==> src/rtl/uart_rx_deserializer.sv <==
// uart_rx_deserializer: UART receive front end for the AHBUart register block.
// Two-flop rx synchronizer, baud tick divider, 16x-oversampled start detection,
// LSB-first deserializer and a valid/ready holding register with frame error
// and sticky overrun status.
// Optional even-parity support is compiled in with `define UART_RX_PARITY_EN.
module uart_rx_deserializer #(
  parameter int DIV_WIDTH  = 16,
  parameter int DATA_BITS  = 8,
  parameter int OVERSAMPLE = 16
) (
  input  logic                 clk,
  input  logic                 nReset,
  input  logic                 rx,
  input  logic                 enable,
  input  logic [DIV_WIDTH-1:0] baud_div,
  output logic [DATA_BITS-1:0] rx_data,
  output logic                 rx_valid,
  input  logic                 rx_ready,
  output logic                 frame_err,
  output logic                 parity_err,
  output logic                 overrun,
  input  logic                 overrun_clr,
  output logic                 busy
);

  localparam int SW = $clog2(OVERSAMPLE);
  localparam int BW = (DATA_BITS > 1) ? $clog2(DATA_BITS) : 1;
  localparam logic [SW-1:0] S_MID  = SW'(OVERSAMPLE/2 - 1);
  localparam logic [SW-1:0] S_END  = SW'(OVERSAMPLE - 1);
  localparam logic [BW-1:0] B_LAST = BW'(DATA_BITS - 1);

  typedef enum logic [2:0] {
    S_IDLE, S_START, S_DATA, S_PARITY, S_STOP, S_BREAK
  } state_t;

  state_t               state;
  logic                 rx_meta, rxs;
  logic [DIV_WIDTH-1:0] div_cnt, div_lat;
  logic                 tick;
  logic [SW-1:0]        scnt;
  logic [BW-1:0]        bitcnt;
  logic [DATA_BITS-1:0] shreg;
  logic                 stop_done;
  logic                 new_perr;

  // Two-flop synchronizer; idles high so reset never looks like a start bit
  always_ff @(posedge clk or negedge nReset) begin
    if (!nReset) begin
      rx_meta <= 1'b1;
      rxs     <= 1'b1;
    end else begin
      rx_meta <= rx;
      rxs     <= rx_meta;
    end
  end

  // Sample tick divider; the divisor is latched at each wrap so a change
  // mid-period never truncates or stretches the current period
  always_ff @(posedge clk or negedge nReset) begin
    if (!nReset) begin
      div_cnt <= '0;
      div_lat <= '0;
    end else if (!enable) begin
      div_cnt <= '0;
      div_lat <= baud_div;
    end else if (tick) begin
      div_cnt <= '0;
      div_lat <= baud_div;
    end else begin
      div_cnt <= div_cnt + 1'b1;
    end
  end

  assign tick = enable && (div_cnt == div_lat);

`ifdef UART_RX_PARITY_EN
  logic par_bit;
`endif

  // Frame state machine: start qualification, data shift, parity, stop, break
  always_ff @(posedge clk or negedge nReset) begin
    if (!nReset) begin
      state  <= S_IDLE;
      scnt   <= '0;
      bitcnt <= '0;
      shreg  <= '0;
`ifdef UART_RX_PARITY_EN
      par_bit <= 1'b0;
`endif
    end else if (!enable) begin
      state  <= S_IDLE;
      scnt   <= '0;
      bitcnt <= '0;
    end else begin
      case (state)
        S_IDLE: begin
          if (tick && !rxs) begin
            state <= S_START;
            scnt  <= '0;
          end
        end
        S_START: begin
          if (tick) begin
            if (scnt == S_MID) begin
              // mid-start re-check rejects short glitches silently
              scnt   <= '0;
              bitcnt <= '0;
              state  <= rxs ? S_IDLE : S_DATA;
            end else begin
              scnt <= scnt + 1'b1;
            end
          end
        end
        S_DATA: begin
          if (tick) begin
            if (scnt == S_END) begin
              scnt   <= '0;
              // first bit on the line ends up in the LSB
              shreg  <= {rxs, shreg[DATA_BITS-1:1]};
              bitcnt <= bitcnt + 1'b1;
              if (bitcnt == B_LAST) begin
                bitcnt <= '0;
`ifdef UART_RX_PARITY_EN
                state  <= S_PARITY;
`else
                state  <= S_STOP;
`endif
              end
            end else begin
              scnt <= scnt + 1'b1;
            end
          end
        end
`ifdef UART_RX_PARITY_EN
        S_PARITY: begin
          if (tick) begin
            if (scnt == S_END) begin
              scnt    <= '0;
              par_bit <= rxs;
              state   <= S_STOP;
            end else begin
              scnt <= scnt + 1'b1;
            end
          end
        end
`endif
        S_STOP: begin
          if (tick) begin
            if (scnt == S_END) begin
              scnt  <= '0;
              // a low stop bit means a break; hold off until the line rises
              state <= rxs ? S_IDLE : S_BREAK;
            end else begin
              scnt <= scnt + 1'b1;
            end
          end
        end
        S_BREAK: begin
          if (rxs) state <= S_IDLE;
        end
        default: state <= S_IDLE;
      endcase
    end
  end

  assign stop_done = tick && (state == S_STOP) && (scnt == S_END);
  assign busy      = (state != S_IDLE);

`ifdef UART_RX_PARITY_EN
  // even parity: the parity bit must equal the XOR of the data bits
  assign new_perr = par_bit ^ (^shreg);
`else
  assign new_perr = 1'b0;
`endif

  // Holding register: loads on completion when free or being drained
  always_ff @(posedge clk or negedge nReset) begin
    if (!nReset) begin
      rx_data    <= '0;
      rx_valid   <= 1'b0;
      frame_err  <= 1'b0;
      parity_err <= 1'b0;
    end else if (stop_done && (!rx_valid || rx_ready)) begin
      rx_data    <= shreg;
      rx_valid   <= 1'b1;
      frame_err  <= !rxs;
      parity_err <= new_perr;
    end else if (rx_valid && rx_ready) begin
      rx_valid <= 1'b0;
    end
  end

  // Sticky overrun; a set in the same cycle as a clear wins
  always_ff @(posedge clk or negedge nReset) begin
    if (!nReset) begin
      overrun <= 1'b0;
    end else if (stop_done && rx_valid && !rx_ready) begin
      overrun <= 1'b1;
    end else if (overrun_clr) begin
      overrun <= 1'b0;
    end
  end

endmodule
==> config.mk <==
export PLATFORM = ihp-sg13g2
export DESIGN_NAME = uart_rx_deserializer
export DESIGN_NICKNAME = d
export VERILOG_FILES = /design/src/rtl/uart_rx_deserializer.sv
export SDC_FILE = /design/constraint.sdc
export NUM_CORES = 1
export LEC_CHECK = 0
export BUFFER_PORTS_ARGS = -buffer_cell sg13g2_buf_2
export CAP_MARGIN = 40
export CORE_ASPECT_RATIO = 0.7
export CORE_UTILIZATION = 58
export DETAILED_ROUTE_END_ITERATION = 12
export GPL_TIMING_DRIVEN = 0
export PLACE_DENSITY = 0.78
export SLEW_MARGIN = 20
export SYNTH_ARGS = -nofsm -noshare
export SYNTH_HDL_FRONTEND = slang
export SYNTH_SLANG_ARGS = --single-unit
==> constraint.sdc <==
create_clock -name clk -period 1.7 [get_ports clk]
set_input_delay 0.085 -clock clk [delete_from_list [all_inputs] [get_ports clk]]
set_output_delay 0.085 -clock clk [all_outputs]
set_load 0.01 [all_outputs]
==> flow_summary.yaml, run 1 <==
global_route:
  track_usage: 0.0747
  grt_pass1_wl_microns: 15000
  grt_pass1_vias: 2380
  grt_start_max_net_pins: 17
  grt-ovfl-total: 0
  antenna_found_initial: 0
placement:
  dp_hpwl_microns: 6870
  gp_congestion: 0.479
  numPortBuffers: 33
  dpl.cell_count: 326
run_status:
  violations: "max-fanout violations"
  status: "finished with violations"
setup_path:
  cp_common_cell: "nand2_2"
  crit_chain: "xor2_1 -> nor4_1 -> and4_1 -> nand2_2 -> nand2_2 -> buf_4 -> buf_2 -> mux2_1"
  path_buf_inv: 2
  cp.depth: 8
  cp-end-kind: "register"
  startpoint: "div_cnt[1]"
  slowest_delay_ps: 270
  r2r-end: "div_lat[4]"
  crit_family: "simple AND/OR/NAND/NOR gates"
  setup.worst_path.class: "reg2reg"
  rrSetupSlack_ps: 130
  worstSetupStartpointType: "register"
  crit_required_ps: 1910
  arrival_ps: 1780
  r2r_cells: 8
  regToRegStartpoint: "div_cnt[1]"
  crit_end: "div_lat[4]"
  cp_max_fo: 8
  worst_path_max_delay_cell: "and4_1"
finish:
  final_cells: 369
  layout-drive-gt1-share: 0.168
  num_antenna_cells: 0
  multi_input_area_sq_mm: 0.00227
  seq_area_sq_mm: 0.00309
  finish.utilization: 0.731
  fill_cells: 389
  nets: 392
  area_growth_pct: 22.1
floorplan:
  core-area_sq_mm: 0.00918
  num_rows: 21
  dieArea_sq_mm: 0.0176
  start_util: 0.598
  fp.dieH_microns: 116
  num_tap_cells: 0
  ioPinCount: 35
  dieWidth_microns: 151
drt:
  dr_total_vias: 2209
  viasPerCell: 5.99
  routed_wl_microns: 9360
  drt-pass1-iter-count: 4
  drcViolationCount: 0
  wl_per_cell_microns: 25.4
  ant_nets: 0
  drtIter0Drc: 113
power_and_ir_drop:
  cellLeakagePower_nw: 206
  fin_total_pwr_mw: 3.66
  powerDensity_mw_per_mm2: 545
  peakVddDrop_mv: 8.67
sta:
  worst_pin_slew_ps: 272
  fin_skew_ps: 4.43
  fin_crit_sh: 0.923
  slew_headroom: 0.892
  clock.fmax_ghz: 0.637
  drv_fanout: 1
  slew_viol_final: 0
  fin_crit_ps: 1570
  hold_viol_final: 0
  finalSetupViolations: 0
  rsz0062_at_grt: "false"
clock_network:
  cts-root-buf: "buf_4"
  cts_tree: "built"
  cts.htree.levels: 4
  clkLatencyLatePin_ps: 330
  path_clk_slew_ps: 30
  cts_sinks: 63
  cts-buffers-inserted: 17
  clock_path_buffers: 2
yosys:
  synthCells: 274
  ys_types: 32
  synth_xor_area_frac: 0.0819
  ys_seq_area_frac: 0.562
  ys_seq_elements: 63
  synth-simple-area-share: 0.172
  syn_nets: 296
  ys_warn_count: 1
  postSynthAreaPerCell_sq_um: 20.1
  syn_area_sq_mm: 0.00550
  synth_compound_area_frac: 0.0370
  synth_mux_area_frac: 0.122
  synth_comb_area_leader: "simple AND/OR/NAND/NOR gates"
hold_path:
  min_path_type: "in2async"
flow_run:
  maxCapViolCount: 0
## cells in the mapped netlist, drive strengths merged
| library cell | number | area (sq um) |
|---|---|---|
| a21o | 6 | 76.2 |
| nor3 | 8 | 72.6 |
| dfrbpq | 63 | 3090 |
| nor4 | 4 | 54.4 |
| nand3b | 3 | 38.1 |
| nand4 | 6 | 65.3 |
| nor2b | 2 | 18.1 |
| or3 | 1 | 12.7 |
| o21ai | 7 | 63.5 |
| nor2 | 32 | 236 |
| buf | 11 | 90.7 |
| a21oi | 3 | 27.2 |
| and2 | 4 | 36.3 |
| xor2 | 15 | 218 |
| nand3 | 13 | 118 |
| and4 | 5 | 74.4 |
| mux2 | 37 | 671 |
| a221oi | 1 | 14.5 |
| and3 | 1 | 12.7 |
| a22oi | 2 | 21.7 |
| nand2 | 14 | 105 |
| xnor2 | 16 | 232 |
| nand2b | 8 | 72.6 |
| tielo | 1 | 7.26 |
| inv | 8 | 43.5 |
| or2 | 3 | 27.2 |
## layout by cell type, fill, tap and decap left out, types with 8 or more instances in the layout
cell type / n
nand2b_1: 8
inv_1: 9
buf_1: 28
dlygate4sd3_1: 20
dfrbpq_1: 63
buf_8: 16
nor3_1: 8
buf_2: 38
xor2_1: 15
nand2_1: 12
nand3_1: 13
mux2_1: 37
nor2_1: 31
xnor2_1: 16
## sequential cells by signal, indices dropped and copies added, names as in the netlist
| signal | cells |
|---|---|
| shreg | 8 |
| overrun | 1 |
| frame_err | 1 |
| rx_data | 8 |
| rx_meta | 1 |
| div_lat | 16 |
| state | 3 |
| rx_valid | 1 |
| div_cnt | 16 |
| scnt | 4 |
| rxs | 1 |
| bitcnt | 3 |
## report_power, final
part / internal, mW / total [mW] / switching, mW
Clock: 0.709 / 1.11 / 0.404
Sequential: 2.09 / 2.13 / 0.0380
Combinational: 0.204 / 0.416 / 0.213
## layout make-up
type	instances	share of cell area
clock buffers	17	0.0584
repair buffers	77	0.121
inverters	8	0.00649
plain buffers	11	0.0135
flip-flops and latches	63	0.460
multi-input cells	191	0.339
tie cells	1	0.00108
clock inverters	1	0.000811
## logic make-up after synthesis
group,Yosys count
DFF,63
AOI/OAI and AO/OA,19
and+or+nand+nor,104
buffers and inverters,19
muxes,37
other,1
xor gates and xnor gates,31
## per-layer routing
layer | global-route usage | vias up | wire length (microns)
Metal2 | 0.176 | 1003 | 4680
Metal3 | 0.128 | 30 | 4510
Metal4 | 0.000521 | 0 | 170
Metal1 | - | 1176 | -
Metal5 | 0 | - | 0
## worst reg2reg max path, stage delays in order (launching register included)
cell      delay (ps)
dfrbpq_1         220
xor2_1           140
nor4_1           150
and4_1           270
nand2_2          100
nand2_2           90
buf_4            130
buf_2            160
mux2_1           200
## metrics by stage
step,hold WS [ps],cell area (sq um),setup slack (ps),setup TNS [ps]
floorplan,136,5500,378,0
global placement,187,5800,21.9,0
detailed placement,189,5930,-173,-2050
CTS,96.5,6680,35.5,0
global route,104,6710,0.598,0
finish,113,6710,131,0
## timing repair
action,in CTS,in global routing
hold buffers,20,0
hold endpoints to repair,20,0
setup buffers,1,4
resized for setup,2,1
pin swaps,1,3
setup endpoints to repair,24,20
## how the worst min path moves through the flow
stage                 start         end  slack, ps  cells past startpoint
floorplan                rx     rx_meta        140                      1
global placement    rx_meta         rxs        190                      0
detailed placement  rx_meta         rxs        190                      0
CTS                  nReset  div_lat[2]        100                      2
global route         nReset  div_lat[2]        100                      2
finish               nReset  div_lat[2]        110                      2
Power figures use the tool's default switching activity.
==> run 2: changes to the inputs <==
==> constraint.sdc (replaced) <==
create_clock -name clk -period 1.5 [get_ports clk]
set_input_delay 0.075 -clock clk [delete_from_list [all_inputs] [get_ports clk]]
set_output_delay 0.075 -clock clk [all_outputs]
set_load 0.01 [all_outputs]
==> run 2 against run 1 <==
The flow still finishes with violations (max-fanout violations). Global-route usage is 0.089 points higher. Via count increased by 1.6%. Wire length rose by 2.0%. Flip-flop and latch count is the same. Combinational power rose by 19%. Critical endpoint is now scnt[0]. Largest power group unchanged.
==> flow_summary.yaml, run 2 (synthesis results as in run 1) <==
run_status:
  status: "finished with violations"
  violations: "max-fanout violations"
finish:
  reg.largest.list: "div_cnt: 16 flops, div_lat: 16 flops"
  nets: 401
  num_antenna_cells: 0
  layout_commonest_cell: "dfrbpq_1"
  fin_area_sq_mm: 0.00686
  layout-drive-gt1-share: 0.196
  multi_input_area_sq_mm: 0.00230
  area_growth_pct: 24.8
  final_cell_mix: "61 x dfrbpq_1, 41 x buf_2, 37 x mux2_1, 31 x buf_1, 31 x nor2_1"
  seq_area_sq_mm: 0.00309
  fill_cells: 367
sta:
  fin_crit_ps: 1410
  slew_viol_final: 0
  fin_skew_ps: 3.55
  fin_crit_sh: 0.939
  drv_fanout: 1
  worst_pin_slew_ps: 317
  slew_headroom: 0.874
  hold_viol_final: 0
  finalSetupViolations: 0
  clock.fmax_ghz: 0.710
placement:
  dp_hpwl_microns: 6870
  gp_congestion: 0.479
  place_area_sq_mm: 0.00593
  numPortBuffers: 33
floorplan:
  core-area_sq_mm: 0.00918
  num_rows: 21
  ioPinCount: 35
  dieWidth_microns: 151
  fp.dieH_microns: 116
  dieArea_sq_mm: 0.0176
  start_util: 0.598
  num_tap_cells: 0
power_and_ir_drop:
  cellLeakagePower_nw: 202
  fin_total_pwr_mw: 4.17
  powerDensity_mw_per_mm2: 608
  peakVddDrop_mv: 10.6
clock_network:
  clkLatencyLatePin_ps: 330
  cts-root-buf: "buf_4"
  cts.htree.levels: 4
  path_clk_slew_ps: 30
  clock_path_buffers: 2
  cts_tree: "built"
  cts-buffers-inserted: 17
  cts_sinks: 63
global_route:
  grt_start_max_net_pins: 17
  grt_pass1_vias: 2397
  track_usage: 0.0756
  grt-ovfl-total: 0
  antenna_found_initial: 0
  grt_pass1_wl_microns: 15100
drt:
  wl_per_cell_microns: 25.3
  drtIter0Drc: 120
  drt-pass1-iter-count: 4
  viasPerCell: 5.94
  ant_nets: 0
  drcViolationCount: 0
  dr_total_vias: 2244
  routed_wl_microns: 9550
setup_path:
  cp-end-kind: "register"
  cp_max_fo: 3
  r2r-end: "scnt[0]"
  setup.worst_path.class: "reg2reg"
  regToRegStartpoint: "div_cnt[3]"
  r2r_cells: 9
  crit_required_ps: 1710
  worstSetupStartpointType: "register"
  arrival_ps: 1620
  rrSetupSlack_ps: 90
hold_path:
  min_path_type: "in2async"
flow_run:
  maxCapViolCount: 0
run 2: cell types whose count changed in the layout (fill, tap and decap cells not counted), moves of 2 or more:
cell | before | now
buf_2 | 38 | 41
dfrbpq_1 | 63 | 61
buf_1 | 28 | 31
dfrbpq_2 | 0 | 2
buf_8 | 16 | 19
run 2: power by group:
part           internal (mW)  switching (mW)
logic                  0.240           0.256
registers               2.37          0.0440
clock network          0.803           0.454
total                   3.41           0.754
run 2: cell type report:
cell class                      count  area share
Clock inverter                      1    0.000794
Timing Repair Buffer               86       0.134
Multi-Input combinational cell    191       0.335
Sequential cell                    63       0.451
Buffer                             11      0.0148
Tie cell                            1     0.00106
Inverter                            8     0.00635
Clock buffer                       17      0.0572
run 2: worst max-delay path, stage by stage (launching register included):
cell	delay, ps
dfrbpq_1	210
xor2_1	140
nor4_2	160
and4_2	220
buf_1	90
buf_2	80
nand4_1	160
buf_1	110
nor2_1	50
a21o_1	70
run 2: metrics by stage:
step	utilization	setup TNS, ps	setup WS [ps]	cells	hold WS (ps)
2_1_floorplan	-	0	178	274	126
3_3_place_gp	0.631	-3550	-178	307	187
3_5_place_dp	0.646	-8120	-373	326	187
4_1_cts	0.732	0	12.6	369	86.5
5_1_grt	0.747	-18.7	-7.46	378	91.0
6_report	0.747	0	92.0	378	108
run 2: how the worst max path moves through the flow:
stage,start,to,slack [ps],cells past startpoint
after floorplan,div_cnt[0],div_cnt[15],180,6
after global placement,div_cnt[12],div_lat[12],-180,7
after detailed placement,div_cnt[12],div_lat[5],-370,8
after CTS,div_cnt[1],div_lat[7],10,8
after global routing,div_cnt[3],scnt[0],-7,9
final,div_cnt[3],scnt[0],90,9
run 2: per-layer routing:
metal / track usage / wire [microns] / share of wire
Metal3: 0.129 / 4560 / 0.48
Metal2: 0.180 / 4830 / 0.51
Metal5: 0 / 0 / 0
Metal4: 0.000521 / 164 / 0.017
run 2: repair_timing:
item,in CTS,in global routing
endpoints found under the setup margin,53,42
resized for setup,8,11
pin swaps,5,9
hold endpoints to repair,20,0
hold buffers,20,0
setup buffers,5,9
cloned,0,0
==> run 3: changes to the inputs <==
--- a/config.mk
+++ b/config.mk
@@ -5,13 +5,14 @@
 export SDC_FILE = /design/constraint.sdc
 export NUM_CORES = 1
 export LEC_CHECK = 0
+export ABC_AREA = 1
 export BUFFER_PORTS_ARGS = -buffer_cell sg13g2_buf_2
 export CAP_MARGIN = 40
 export CORE_ASPECT_RATIO = 0.7
 export CORE_UTILIZATION = 58
 export DETAILED_ROUTE_END_ITERATION = 12
 export GPL_TIMING_DRIVEN = 0
-export PLACE_DENSITY = 0.78
+export PLACE_DENSITY = 0.77
 export SLEW_MARGIN = 20
 export SYNTH_ARGS = -nofsm -noshare
 export SYNTH_HDL_FRONTEND = slang
==> constraint.sdc (replaced) <==
create_clock -name clk -period 1.5 [get_ports clk]
set_input_delay 0 -clock clk [delete_from_list [all_inputs] [get_ports clk]]
set_output_delay 0 -clock clk [all_outputs]
set_load 0.01 [all_outputs]
==> run 3 against run 2 <==
The run ends with max-fanout violations, negative setup slack unresolved. Count of clock-buffer cells in the layout is the same. Synthesized area rose by 3.5%. Synthesized cell count up 39%. Flip-flop and latch count unchanged. Clock power is essentially flat. Clock skew up 1.3 ps. Critical path type unchanged. Critical endpoint is now shreg[1]. Largest cell class unchanged. Largest power group unchanged.
==> flow_summary.yaml, run 3 <==
sta:
  finalSetupTns_ps: -1280
  drv_fanout: 1
  fin_crit_ps: 1630
  rsz0062_at_grt: "true"
  slew_viol_final: 0
  slew_headroom: 0.886
  timing.hold.ws_ps: 51.4
  setup_slack_ps: -129
  worst_pin_slew_ps: 285
  fin_crit_sh: 1.09
  clock.fmax_ghz: 0.614
  fin_skew_ps: 4.89
  hold_viol_final: 0
  finalSetupViolations: 19
setup_path:
  slowest_delay_ps: 210
  cp-end-kind: "register"
  cp_max_fo: 4
  worst_path_max_delay_cell: "dfrbpq_1"
  r2r-end: "shreg[1]"
  crit_required_ps: 1690
  worstSetupStartpointType: "register"
  path_buf_inv: 6
  arrival_ps: 1810
  crit_family: "simple AND/OR/NAND/NOR gates"
  regToRegStartpoint: "div_cnt[8]"
  crit_chain: "inv_1 -> nor2_1 -> nor2_1 -> nand4_1 -> nor3_2 -> nand2_1 -> buf_1 -> nor2_2 -> buf_2 -> buf_8 -> nand2_2 -> buf_8 -> buf_8 -> o21ai_1"
  rrSetupSlack_ps: -130
  r2r_cells: 14
  cp_common_cell: "buf_8"
  setup.worst_path.class: "reg2reg"
run_status:
  status: "finished with violations"
  violations: "max-fanout violations, negative setup slack"
floorplan:
  dieWidth_microns: 153
  start_util: 0.607
  dieArea_sq_mm: 0.0181
  fp.dieH_microns: 118
  core-area_sq_mm: 0.00937
  num_rows: 21
  ioPinCount: 35
  num_tap_cells: 0
clock_network:
  cts.htree.levels: 4
  path_clk_slew_ps: 30
  clkLatencyLatePin_ps: 330
  cts_sinks: 63
  clock_path_buffers: 2
  cts-buffers-inserted: 17
  cts-root-buf: "buf_4"
  cts_tree: "built"
placement:
  dp_hpwl_microns: 8440
  gp_congestion: 0.487
  place_area_sq_mm: 0.00613
  post-place-ws_ps: -390
  numPortBuffers: 33
hold_path:
  min_path_type: "in2reg"
  holdPathEnd: "scnt[0]"
  hold_depth: 5
  hold_path_startpoint: "enable"
power_and_ir_drop:
  powerDensity_mw_per_mm2: 572
  power_frac_comb: 0.148
  clock_power_share: 0.291
  seqPwrFrac: 0.561
  p_sw_frac: 0.207
  peakVddDrop_mv: 9.66
  fin_total_pwr_mw: 4.34
  p_switching_uw: 896
  p_int_mw: 3.44
  cellLeakagePower_nw: 179
yosys:
  synth.top_cell.area_share: 0.542
  ys_seq_elements: 63
  yosysTopAreaCell: "dfrbpq_1"
  synthCells: 380
  syn_nets: 402
  syn_area_sq_mm: 0.00569
  ys_seq_area_frac: 0.542
  ys_types: 25
  synth_top_cells_by_count: "63 x dfrbpq_1, 63 x nor2_1, 57 x nand2_1"
  ys.flop_type: "dfrbpq_1"
  ys_warn_count: 1
  netlist_top_cells_area: "dfrbpq_1 54%, nor2_1 8.0%, nand2_1 7.3%, inv_1 5.3%, nor3_1 4.1%"
  postSynthAreaPerCell_sq_um: 15.0
global_route:
  antenna_found_initial: 0
  grt_pass1_vias: 3036
  grt_start_max_net_pins: 17
  grt_pass1_wl_microns: 18600
  track_usage: 0.0920
  grt-ovfl-total: 0
finish:
  nets: 524
  reg.largest.list: "div_cnt: 16 flops, div_lat: 16 flops"
  final_cell_mix: "51 x nand2_1, 50 x dfrbpq_1, 46 x nor2_1, 45 x inv_1, 41 x buf_2"
  area_growth_pct: 33.2
  layout_commonest_cell: "nand2_1"
  num_antenna_cells: 0
  layout-drive-gt1-share: 0.281
  fin_area_sq_mm: 0.00758
flow_run:
  maxCapViolCount: 0
drt:
  routed_wl_microns: 12400
  drtIter0Drc: 174
  drcViolationCount: 0
  dr_total_vias: 3009
  viasPerCell: 6.01
  drt-pass1-iter-count: 4
  wl_per_cell_microns: 24.8
  ant_nets: 0
-- run 3: cell types whose count changed after synthesis, moves of 18 or more --
cell | previous run | this run
inv_1 | 8 | 55
o21ai_1 | 7 | 26
nor3_1 | 8 | 26
nor2_1 | 31 | 63
mux2_1 | 37 | 6
nand2_1 | 13 | 57
-- run 3: power by group through the flow --
stage                     combinational (mW)  clock [mW]  sequential (mW)
after floorplan                        0.304           0             2.42
after global placement                 0.429           0             2.44
after detailed placement               0.475           0             2.44
after CTS                              0.537        1.28             2.42
after global routing                   0.697        1.36             2.44
final                                  0.642        1.26             2.43
-- run 3: what timing repair did --
item,in CTS,in global routing
hold endpoints to repair,19,0
hold buffers,19,0
resized for setup,41,60
gates cloned,0,0
endpoints found under the setup margin,52,47
setup buffers,16,17
pin swaps,13,31
-- run 3: cell families (layout without fill, tap and decap cells) --
family,after synthesis,after routing,share of synthesized area
AO/OA/AOI/OAI,42,42,0.0670
XOR/XNOR,3,3,0.00765
buffers and inverters,67,188,0.0705
flip-flops,63,63,0.542
multiplexers,6,6,0.0191
other,1,1,0.00128
AND/OR/NAND/NOR,198,198,0.292
-- run 3: worst max-delay path by stage --
stage | slack (ps) | depth (start not counted) | from | endpoint
after global placement | -120 | 8 | div_cnt[12] | div_cnt[10]
after detailed placement | -390 | 10 | div_cnt[12] | div_cnt[8]
after global routing | -210 | 14 | div_cnt[8] | shreg[1]
after floorplan | 170 | 9 | div_cnt[0] | div_cnt[15]
final | -130 | 14 | div_cnt[8] | shreg[1]
after CTS | -10 | 15 | div_lat[15] | bitcnt[1]
-- run 3: per-stage QoR --
step / utilization / std cells
6_report: 0.809 / 501
4_1_cts: 0.760 / 486
3_3_place_gp: 0.639 / 413
5_1_grt: 0.809 / 501
3_5_place_dp: 0.654 / 433
2_1_floorplan: - / 380
-- run 3: final cells by class --
class,instances,area (sq um)
Sequential cell,63,3110
Multi-Input combinational cell,249,2370
Fill cell,332,1790
Timing Repair Buffer,104,1200
Clock buffer,17,392
Inverter,57,337
Buffer,9,160
Tie cell,1,7.26
Clock inverter,1,5.44
-- run 3: routing by layer --
| layer | wire, microns | GRT usage | vias up |
|---|---|---|---|
| Metal3 | 5640 | 0.159 | 91 |
| Metal2 | 6260 | 0.216 | 1394 |
| Metal4 | 521 | 0.000256 | 0 |
| Metal1 | - | - | 1524 |
| Metal5 | 0 | 0 | - |
-- run 3: worst register-to-register path: stages (launching register included) --
cell,delay (ps)
dfrbpq_1,210
inv_1,70
nor2_1,50
nor2_1,80
nand4_1,180
nor3_2,100
nand2_1,80
buf_1,80
nor2_2,80
buf_2,100
buf_8,70
nand2_2,60
buf_8,100
buf_8,70
o21ai_1,130
